`src/rtl/ifetch_queue.sv`:
```
`default_nettype none
// ============================================================================
// Module      : ifetch_queue
// Description : Instruction fetch queue between the program counter and the
//               instruction memory. Each slot tracks one fetch address from
//               request to retirement. A redirect (flush) empties the queue
//               and drains the responses still in flight.
// Revision    : 1.0 - initial release
// ============================================================================
module ifetch_queue #(
  parameter int DEPTH = 4
) (
  input  logic        clk,
  input  logic        rst,
  input  logic        pc_valid,
  input  logic [31:0] pc_addr,
  output logic        pc_ready,
  input  logic        flush,
  output logic        imem_req_valid,
  output logic [31:0] imem_req_addr,
  input  logic        imem_req_ready,
  input  logic        imem_resp_valid,
  input  logic [31:0] imem_resp_data,
  output logic        out_valid,
  output logic [31:0] out_inst,
  output logic [31:0] out_pc,
  input  logic        out_ready
);

  localparam int IDX_W = $clog2(DEPTH);
  // One extra pointer bit separates "full" from "empty" when indices match.
  localparam int PTR_W = IDX_W + 1;
  localparam logic [PTR_W-1:0] DEPTH_PTR = PTR_W'(DEPTH);
  localparam logic [PTR_W-1:0] PTR_ONE   = PTR_W'(1);

  typedef enum logic [0:0] {
    RUN   = 1'b0,
    DRAIN = 1'b1
  } state_t;

  state_t             state_q, state_d;
  logic [PTR_W-1:0]   alloc_q, alloc_d;
  logic [PTR_W-1:0]   fill_q, fill_d;
  logic [PTR_W-1:0]   retire_q, retire_d;
  logic [PTR_W-1:0]   drop_q, drop_d;
  logic [DEPTH-1:0]   filled_q, filled_d;
  logic [31:0]        pc_q   [DEPTH];
  logic [31:0]        inst_q [DEPTH];

  logic [IDX_W-1:0]   w_aidx, w_fidx, w_ridx;
  logic [PTR_W-1:0]   w_occ, w_outstanding, w_drop_base;
  logic               w_run, w_fill, w_retire;

  assign w_aidx        = alloc_q[IDX_W-1:0];
  assign w_fidx        = fill_q[IDX_W-1:0];
  assign w_ridx        = retire_q[IDX_W-1:0];
  assign w_occ         = alloc_q - retire_q;
  assign w_outstanding = alloc_q - fill_q;
  assign w_run         = (state_q == RUN);
  // In DRAIN the pointers are already zero, so the carried count is drop_q.
  assign w_drop_base   = w_run ? w_outstanding : drop_q;

  // Handshake outputs, slot updates and FSM next state.
  always_comb begin
    imem_req_valid = pc_valid & w_run & ~flush & (w_occ < DEPTH_PTR);
    imem_req_addr  = pc_addr;
    pc_ready       = imem_req_valid & imem_req_ready;
    out_valid      = filled_q[w_ridx] & (retire_q != alloc_q) & ~flush;
    out_inst       = out_valid ? inst_q[w_ridx] : 32'h0;
    out_pc         = out_valid ? pc_q[w_ridx] : 32'h0;
    // A response with nothing outstanding is a protocol violation and ignored.
    w_fill         = imem_resp_valid & w_run & ~flush & (fill_q != alloc_q);
    w_retire       = out_valid & out_ready;

    state_d  = state_q;
    alloc_d  = alloc_q;
    fill_d   = fill_q;
    retire_d = retire_q;
    drop_d   = drop_q;
    filled_d = filled_q;

    if (flush) begin
      alloc_d  = '0;
      fill_d   = '0;
      retire_d = '0;
      filled_d = '0;
      drop_d   = (imem_resp_valid && (w_drop_base != '0)) ? (w_drop_base - PTR_ONE) : w_drop_base;
      state_d  = (drop_d != '0) ? DRAIN : RUN;
    end else if (state_q == DRAIN) begin
      if (imem_resp_valid && (drop_q != '0)) begin
        drop_d = drop_q - PTR_ONE;
      end
      if (drop_d == '0) begin
        state_d = RUN;
      end
    end else begin
      if (w_retire) begin
        retire_d         = retire_q + PTR_ONE;
        filled_d[w_ridx] = 1'b0;
      end
      if (pc_ready) begin
        alloc_d          = alloc_q + PTR_ONE;
        filled_d[w_aidx] = 1'b0;
      end
      if (w_fill) begin
        fill_d           = fill_q + PTR_ONE;
        filled_d[w_fidx] = 1'b1;
      end
    end
  end

  // Control state register with synchronous active-low reset.
  always_ff @(posedge clk) begin
    if (!rst) begin
      state_q  <= RUN;
      alloc_q  <= '0;
      fill_q   <= '0;
      retire_q <= '0;
      drop_q   <= '0;
      filled_q <= '0;
    end else begin
      state_q  <= state_d;
      alloc_q  <= alloc_d;
      fill_q   <= fill_d;
      retire_q <= retire_d;
      drop_q   <= drop_d;
      filled_q <= filled_d;
    end
  end

  // Slot payload storage; validity is carried by filled_q, so no reset needed.
  always_ff @(posedge clk) begin
    if (pc_ready) begin
      pc_q[w_aidx] <= pc_addr;
    end
    if (w_fill) begin
      inst_q[w_fidx] <= imem_resp_data;
    end
  end

endmodule
`default_nettype wire

```
`config.mk`:
```
export PLATFORM = asap7
export DESIGN_NAME = ifetch_queue
export DESIGN_NICKNAME = d
export VERILOG_FILES = /design/src/rtl/ifetch_queue.sv
export SDC_FILE = /design/constraint.sdc
export NUM_CORES = 1
export LEC_CHECK = 0
export BUFFER_PORTS_ARGS = -buffer_cell BUFx2_ASAP7_75t_R
export CAP_MARGIN = 20
export CORE_ASPECT_RATIO = 1.1
export CORE_MARGIN = 1.5
export CORE_UTILIZATION = 35
export CORNER = TC
export CTS_BUF_LIST = BUFx16f_ASAP7_75t_R
export CTS_CLUSTER_SIZE = 40
export DETAILED_ROUTE_END_ITERATION = 10
export PLACE_DENSITY_LB_ADDON = 0.1
export SKIP_CTS_REPAIR_TIMING = 1
export SLEW_MARGIN = 20
export SYNTH_ARGS = -nofsm -noshare
export SYNTH_HDL_FRONTEND = slang
export SYNTH_SLANG_ARGS = --single-unit
```
`constraint.sdc`:
```
# times in ps, capacitances in fF
create_clock -name clk -period 390 [get_ports clk]
set_input_delay 58.5 -clock clk [delete_from_list [all_inputs] [get_ports clk]]
set_output_delay 58.5 -clock clk [all_outputs]
set_load 2 [all_outputs]
```
==> After elaboration in Yosys (flattened, before gate mapping) <==
Memory sizes are Yosys's and may differ from the RTL's. A register that Yosys moved wholly into a read port is not among the register bits.
Index checks and enable logic that the tools add are counted.
{ "totals": {"output_inout_bits": 99, "romBits": 0, "ram_bits": 256, "latch_bits": 0, "register_bits": 17, "in_bits": 71, "mem_count": 2} }
{ "op_classes": {"shift": 0, "n_div": 0, "multipliers": 0, "bitwise_logic": 18, "magnitude_cmp": 7, "n_mux": 36, "add_sub_neg": 7, "eq_ne": 2, "n_reduce_logical": 14} }
{ "mem_list": {"columns": ["name", "depth", "width", "read_ports", "rd_ports_with_merged_regs", "write_ports", "line_no", "rtl"], "rows": [
  ["inst_q", 4, 32, 1, 1, 1, "48", "logic [31:0] inst_q [DEPTH];"],
  ["pc_q", 4, 32, 1, 1, 1, "47", "logic [31:0] pc_q [DEPTH];"]
]} }
{ "op_table": {"columns": ["cell", "count"], "rows": [
  ["$mux W32", 2],
  ["$mux W4", 7],
  ["$mux W3", 7],
  ["$mux W1", 12],
  ["$and A1 B1 Y1", 10],
  ["$add A3 B1 Y3 const B", 3],
  ["$lt A2 B3 Y1 const B", 3],
  ["$reduce_bool A3 Y1", 3],
  ["$and A4 B4 Y4", 2],
  ["$mux W2", 4],
  ["$not A4 Y4", 2],
  ["$demux W1 S2", 3],
  ["$ge A2 B1 Y1 const B", 3],
  ["$ne A3 B3 Y1", 2],
  ["$reduce_and A2 Y1", 3],
  ["$sub A3 B1 Y3 const B", 2],
  ["$sub A3 B3 Y3", 2],
  ["$logic_and A1 B1 Y1", 5],
  ["$or A4 B4 Y4", 1],
  ["$logic_not A3 Y1", 1],
  ["$lt A3 B3 Y1 const B", 1],
  ["$not A1 Y1", 3],
  ["$bmux W1 S2", 1],
  ["$reduce_bool A2 Y1", 1],
  ["$reduce_or A2 Y1", 1]
]} }

==> Longest topological paths before layout <==
{ "logic_depth": {"word_depth": 15, "ltp_mapped": 9, "depth_no_buf": 8} }

==> Worst setup path after synthesis <==
Ideal clock, no wire load.
{ "synth_path": {"kind": "reg-to-output", "startpoint": "reg alloc_q[0]", "endpoint": "out out_pc[22]", "t_required_ps": 331.5, "path_buffers": 3, "arrival_ps": 266.9, "setup_slack_ps": 64.6, "stages_incl_launch_ff": 8, "cell_sequence": "DFFHQNx1 > BUFx3 > XOR2x2 > OR3x1 > OA211x2 > BUFx2 > BUFx2 > OA21x2"} }
{ "synth_between": {"elab_chain_len": 4} }
{ "synth_rtl": {"columns": ["item", "line_no", "rtl"], "rows": [
  ["start, declared", "42", "logic [PTR_W-1:0] alloc_q, alloc_d;"],
  ["start signal, assigned", "123", "alloc_q <= alloc_d;"],
  ["$ne A3 B3 Y1", "68", "out_valid = filled_q[w_ridx] & (retire_q != alloc_q) & ~flush;"],
  ["$and A1 B1 Y1 (2 in a row)", "68", null],
  ["via out_valid", "24", "output logic out_valid,"],
  ["$mux W32", "70", "out_pc = out_valid ? pc_q[w_ridx] : 32'h0;"],
  ["end, declared", "26", "output logic [31:0] out_pc,"]
]} }
The timed path passes the listed nets, and every way through them passes these cells.

==> Worst setup path in the final report <==
{ "layout_path": {"startpoint": "reg retire_q[0]", "endpoint": "out out_pc[27]"} }
{ "layout_between": {"elab_chain_len": 5, "elab_cells_between_ends": 6} }
{ "layout_rtl": {"columns": ["item", "line_no", "rtl"], "rows": [
  ["start, declared", "44", "logic [PTR_W-1:0] retire_q, retire_d;"],
  ["start signal, assigned", "125", "retire_q <= retire_d;"],
  ["$bmux W1 S2", "68", null],
  ["$mux W1 (implied by the code)", "68", null],
  ["$and A1 B1 Y1 (*) (2 in a row)", "68", null],
  ["$mux W32 (*)", "70", null]
]} }
Every way passes the cells marked *; elsewhere a longest branch is shown, timed or not. The select of a mux whose other input is x is not followed.

==> run_results.csv <==
group,metric,value,unit
logic_synthesis,yosys.area_share.simple,20.2,%
worst_setup_path,path_max_fanout,12,
logic_synthesis,synthDistinctLibCells,30,
cts,clk_root_buffer_cell,"BUFx16f",
sta,maxClockFrequency,2470,MHz
layout,final_util,39.7,%
logic_synthesis,ys.flop_type,"DFFHQNx1",
cts,clock_transition_at_the_registers_of_the_reported_paths,16,ps
logic_synthesis,synthesis.instances,1508,
worst_setup_path,timing.critical_path.max_delay_family,"buffers and inverters",
logic_synthesis,synth_most_common_cell,"DFFHQNx1",
drt,drc_errors,0,
floorplan,core-area,539,um^2
logic_synthesis,synth_common_cells,"DFFHQNx1 (275), NAND2x1 (236), AO21x1 (171), OA21x2 (170), INVx1 (147)",
sta,max-slew-margin-rel,55.3,%
logic_synthesis,yosysTopAreaCell,"DFFHQNx1",
outcome,failed_checks,"negative setup slack",
layout,fin_cells,1803,
sta,final_report_hold_violation_count,0,
pwr,p_clk_share,32.8,%
logic_synthesis,synthXorXnorAreaFrac,1.35,%
min_path,hold_path_class,"in2reg",
cts,numCtsBuffers,17,
cts,tritoncts,"done",
grt,grt_pass1_vias,11300,
place,post-place-cells,1760,
grt,total_global_routing_overflow,0,
layout,post_route_cells_drive_above_1_share,39.1,%
cts,clkLatencyLatePin,71,ps
pwr,power.sequential.fraction,52.7,%
sta,fin_crit,405,ps
pwr,power.density_cell_area,9030,nW/um^2
grt,grt.total_usage,6.80,%
drt,route.detailed.wl_per_inst,2.28,um
cts,number_of_sinks_driven_by_the_clock_tree,275,
worst_setup_path,timing.critical_path.cells,"XOR2x2, OR3x1, OA211x2, BUFx6f, BUFx6f, OA21x2, BUFx2",
drt,antenna_violating_nets_post_route,0,
pwr,peakVddDrop,3330,uV
drt,drt_iter0_markers,221,
sta,final.setup.worst_slack,-15.3,ps
place,hpwl,2620,um
place,routabilityCongestion,0.546,
drt,detailroute.via_count,12300,
floorplan,ioPinCount,170,
sta,report.final.slew_viol_count,0,
worst_setup_path,worst_ep_required_time,332,ps
logic_synthesis,ys_seq_elements,275,
logic_synthesis,post_synth_fa_ha_maj_area_fraction,0.108,%
sta,final.period_utilization,104,%
logic_synthesis,combinational_family_with_the_most_area_after_synthesis,"compound AO/OA/AOI/OAI gates",
drt,detail_route.vias_per_cell,6.84,
sta,final_layout_setup_total_negative_slack,-703,ps
sta,grt_setup_unrepaired,"yes",
pwr,swShare,24.1,%
layout,num-nets-final,1686,
pwr,sw_power,465,uW
floorplan,chip_height,27.4,um
grt,largest_net_degree_at_the_start_of_global_routing,65,
cts,number_of_buffers_on_the_longest_clock_path,3,
pwr,comb_power_share,14.6,%
drt,maxUsedRoutingLayer,"M5",
floorplan,overall_die_area,691,um^2
logic_synthesis,synth.top_cell.area_share,42.2,%
worst_setup_path,critPathArrivalTime,347,ps
drt,finalWirelength,4100,um
pwr,p_total,1930,uW
logic_synthesis,seq_area_frac_synth,42.2,%
sta,timing.final.setup_violations,64,
place,place.port_buffers,169,
layout,n_antenna_cell,0,
worst_setup_path,crit_path_end_kind,"primary output",
place,detailedPlace.worstSlack,44.0,ps
layout,area_growth,12.8,%
logic_synthesis,ys_warn_count,1,
logic_synthesis,netlist_top_cells_area,"DFFHQNx1 (42%), NAND2x1 (11%), OA21x2 (9.1%)",
cts,maximum_level_of_the_cts_h_tree,1,
drt,first_pass_iters,4,
logic_synthesis,post_synth_instance_area,190,um^2
worst_setup_path,cp-start-kind,"flip-flop",
logic_synthesis,syn_nets,1580,
grt,grt_first_pass_wirelength,6160,um
worst_setup_path,cp.buffers_inverters,3,
floorplan,num_rows,90,
floorplan,initial_utilization,35.2,%
logic_synthesis,synth_compound_gate_area_share,26.2,%
logic_synthesis,avgSynthCellArea,0.126,um^2
floorplan,dieWidth,25.2,um
pwr,cellLeakagePower,0.232,uW
drt,m2_length,1820,um
drt,dr_wl_m4,236,um
pwr,p_int,1470,uW
worst_setup_path,critical_path.most_common_cell,"BUFx6f",
worst_setup_path,crit_path_top_delay_cell,"DFFHQNx1",
outcome,status,"complete, but fails checks",
run,max-cap-violations,0,
worst_setup_path,worstSetupPathType,"reg2out",
logic_synthesis,asyncSetResetFlopFracSynth,0,%
layout,layout.filler_cells,2638,
sta,skew,4.67,ps
sta,tightestPinTransition,143,ps
worst_setup_path,critical_path.max_stage_delay,64,ps
drt,routed-wl-m3,1930,um
[final cells by class]
type | instances | area [um^2] | area share [%]
timing repair buffer | 231 | 24.8 | 11.6
clock buffer | 18 | 5.77 | 2.70
clock inverter | 10 | 0.700 | 0.327
tap | 180 | 5.25 | 2.45
sequential | 275 | 80.2 | 37.5
multi-input combinational | 940 | 90.8 | 42.4
inverter | 149 | 6.60 | 3.08
[cell families after synthesis]
group                    Yosys count
flip-flops                       275
XOR/XNOR                          16
adder cells (fa/ha/maj)            1
AO/OA/AOI/OAI                    488
buffers and inverters            293
AND/OR/NAND/NOR                  435
[power groups by stage]
stage                     Clock [uW]  Combinational [uW]  Sequential [uW]
after global placement             0                 281             1040
after detailed placement           0                 281             1040
after global routing             674                 297             1020
final                            634                 282             1020
after CTS                        651                 283             1020
after floorplan                    0                 244             1040
[layer usage]
metal  vias up  global-route usage (%)
M7           -                       0
M6           0                       0
M5           0                    1.53
M4         117                    1.55
M3         389                    13.7
M2        6707                    16.3
M1        5117                       -
[metrics by stage]
stage	hold slack, ps	instance area (um^2)
after floorplan	60.4	190
after global placement	64.9	201
after detailed placement	65.0	201
after CTS	4.02	207
after global routing	5.55	214
final	9.67	214
[registers in the layout (all words and copies together) (netlist names), named ones only]
name / count
alloc_q: 3
drop_q: 3
fill_q: 3
filled_q: 4
inst_q: 128
pc_q: 128
retire_q: 3
state_q: 1
[placed cells by master (no fill, tap or decap), types with 3 or more instances in the layout]
| cell | netlist | final |
|---|---|---|
| AND4x1 | 3 | 3 |
| OAI21x1 | 3 | 3 |
| INVx2 | 0 | 6 |
| OR3x1 | 5 | 5 |
| BUFx3 | 21 | 32 |
| NOR2x1 | 129 | 129 |
| NAND2x1 | 236 | 236 |
| AND5x1 | 3 | 3 |
| DFFHQNx1 | 275 | 273 |
| BUFx10 | 0 | 3 |
| AOI21x1 | 3 | 3 |
| XNOR2x2 | 11 | 11 |
| OA21x2 | 170 | 170 |
| BUFx6f | 16 | 70 |
| OA211x2 | 136 | 136 |
| INVx3 | 2 | 3 |
| BUFx2 | 105 | 116 |
| BUFx12f | 2 | 7 |
| AND2x2 | 45 | 45 |
| BUFx16f | 0 | 19 |
| XOR2x2 | 5 | 5 |
| AND3x1 | 10 | 10 |
| INVx1 | 147 | 148 |
| AO21x1 | 171 | 169 |
[final timing paths]
path                             startpoint           to  slack (ps)  cells after the start
worst min register to register  pc_q[3][15]  pc_q[3][15]          65                      2
worst max-delay path            retire_q[0]   out_pc[27]         -15                      7
worst min-delay path                    rst      state_q          10                      2
worst max register to register      state_q   pc_q[2][7]          47                      7
Power figures use the tool's default switching activity.
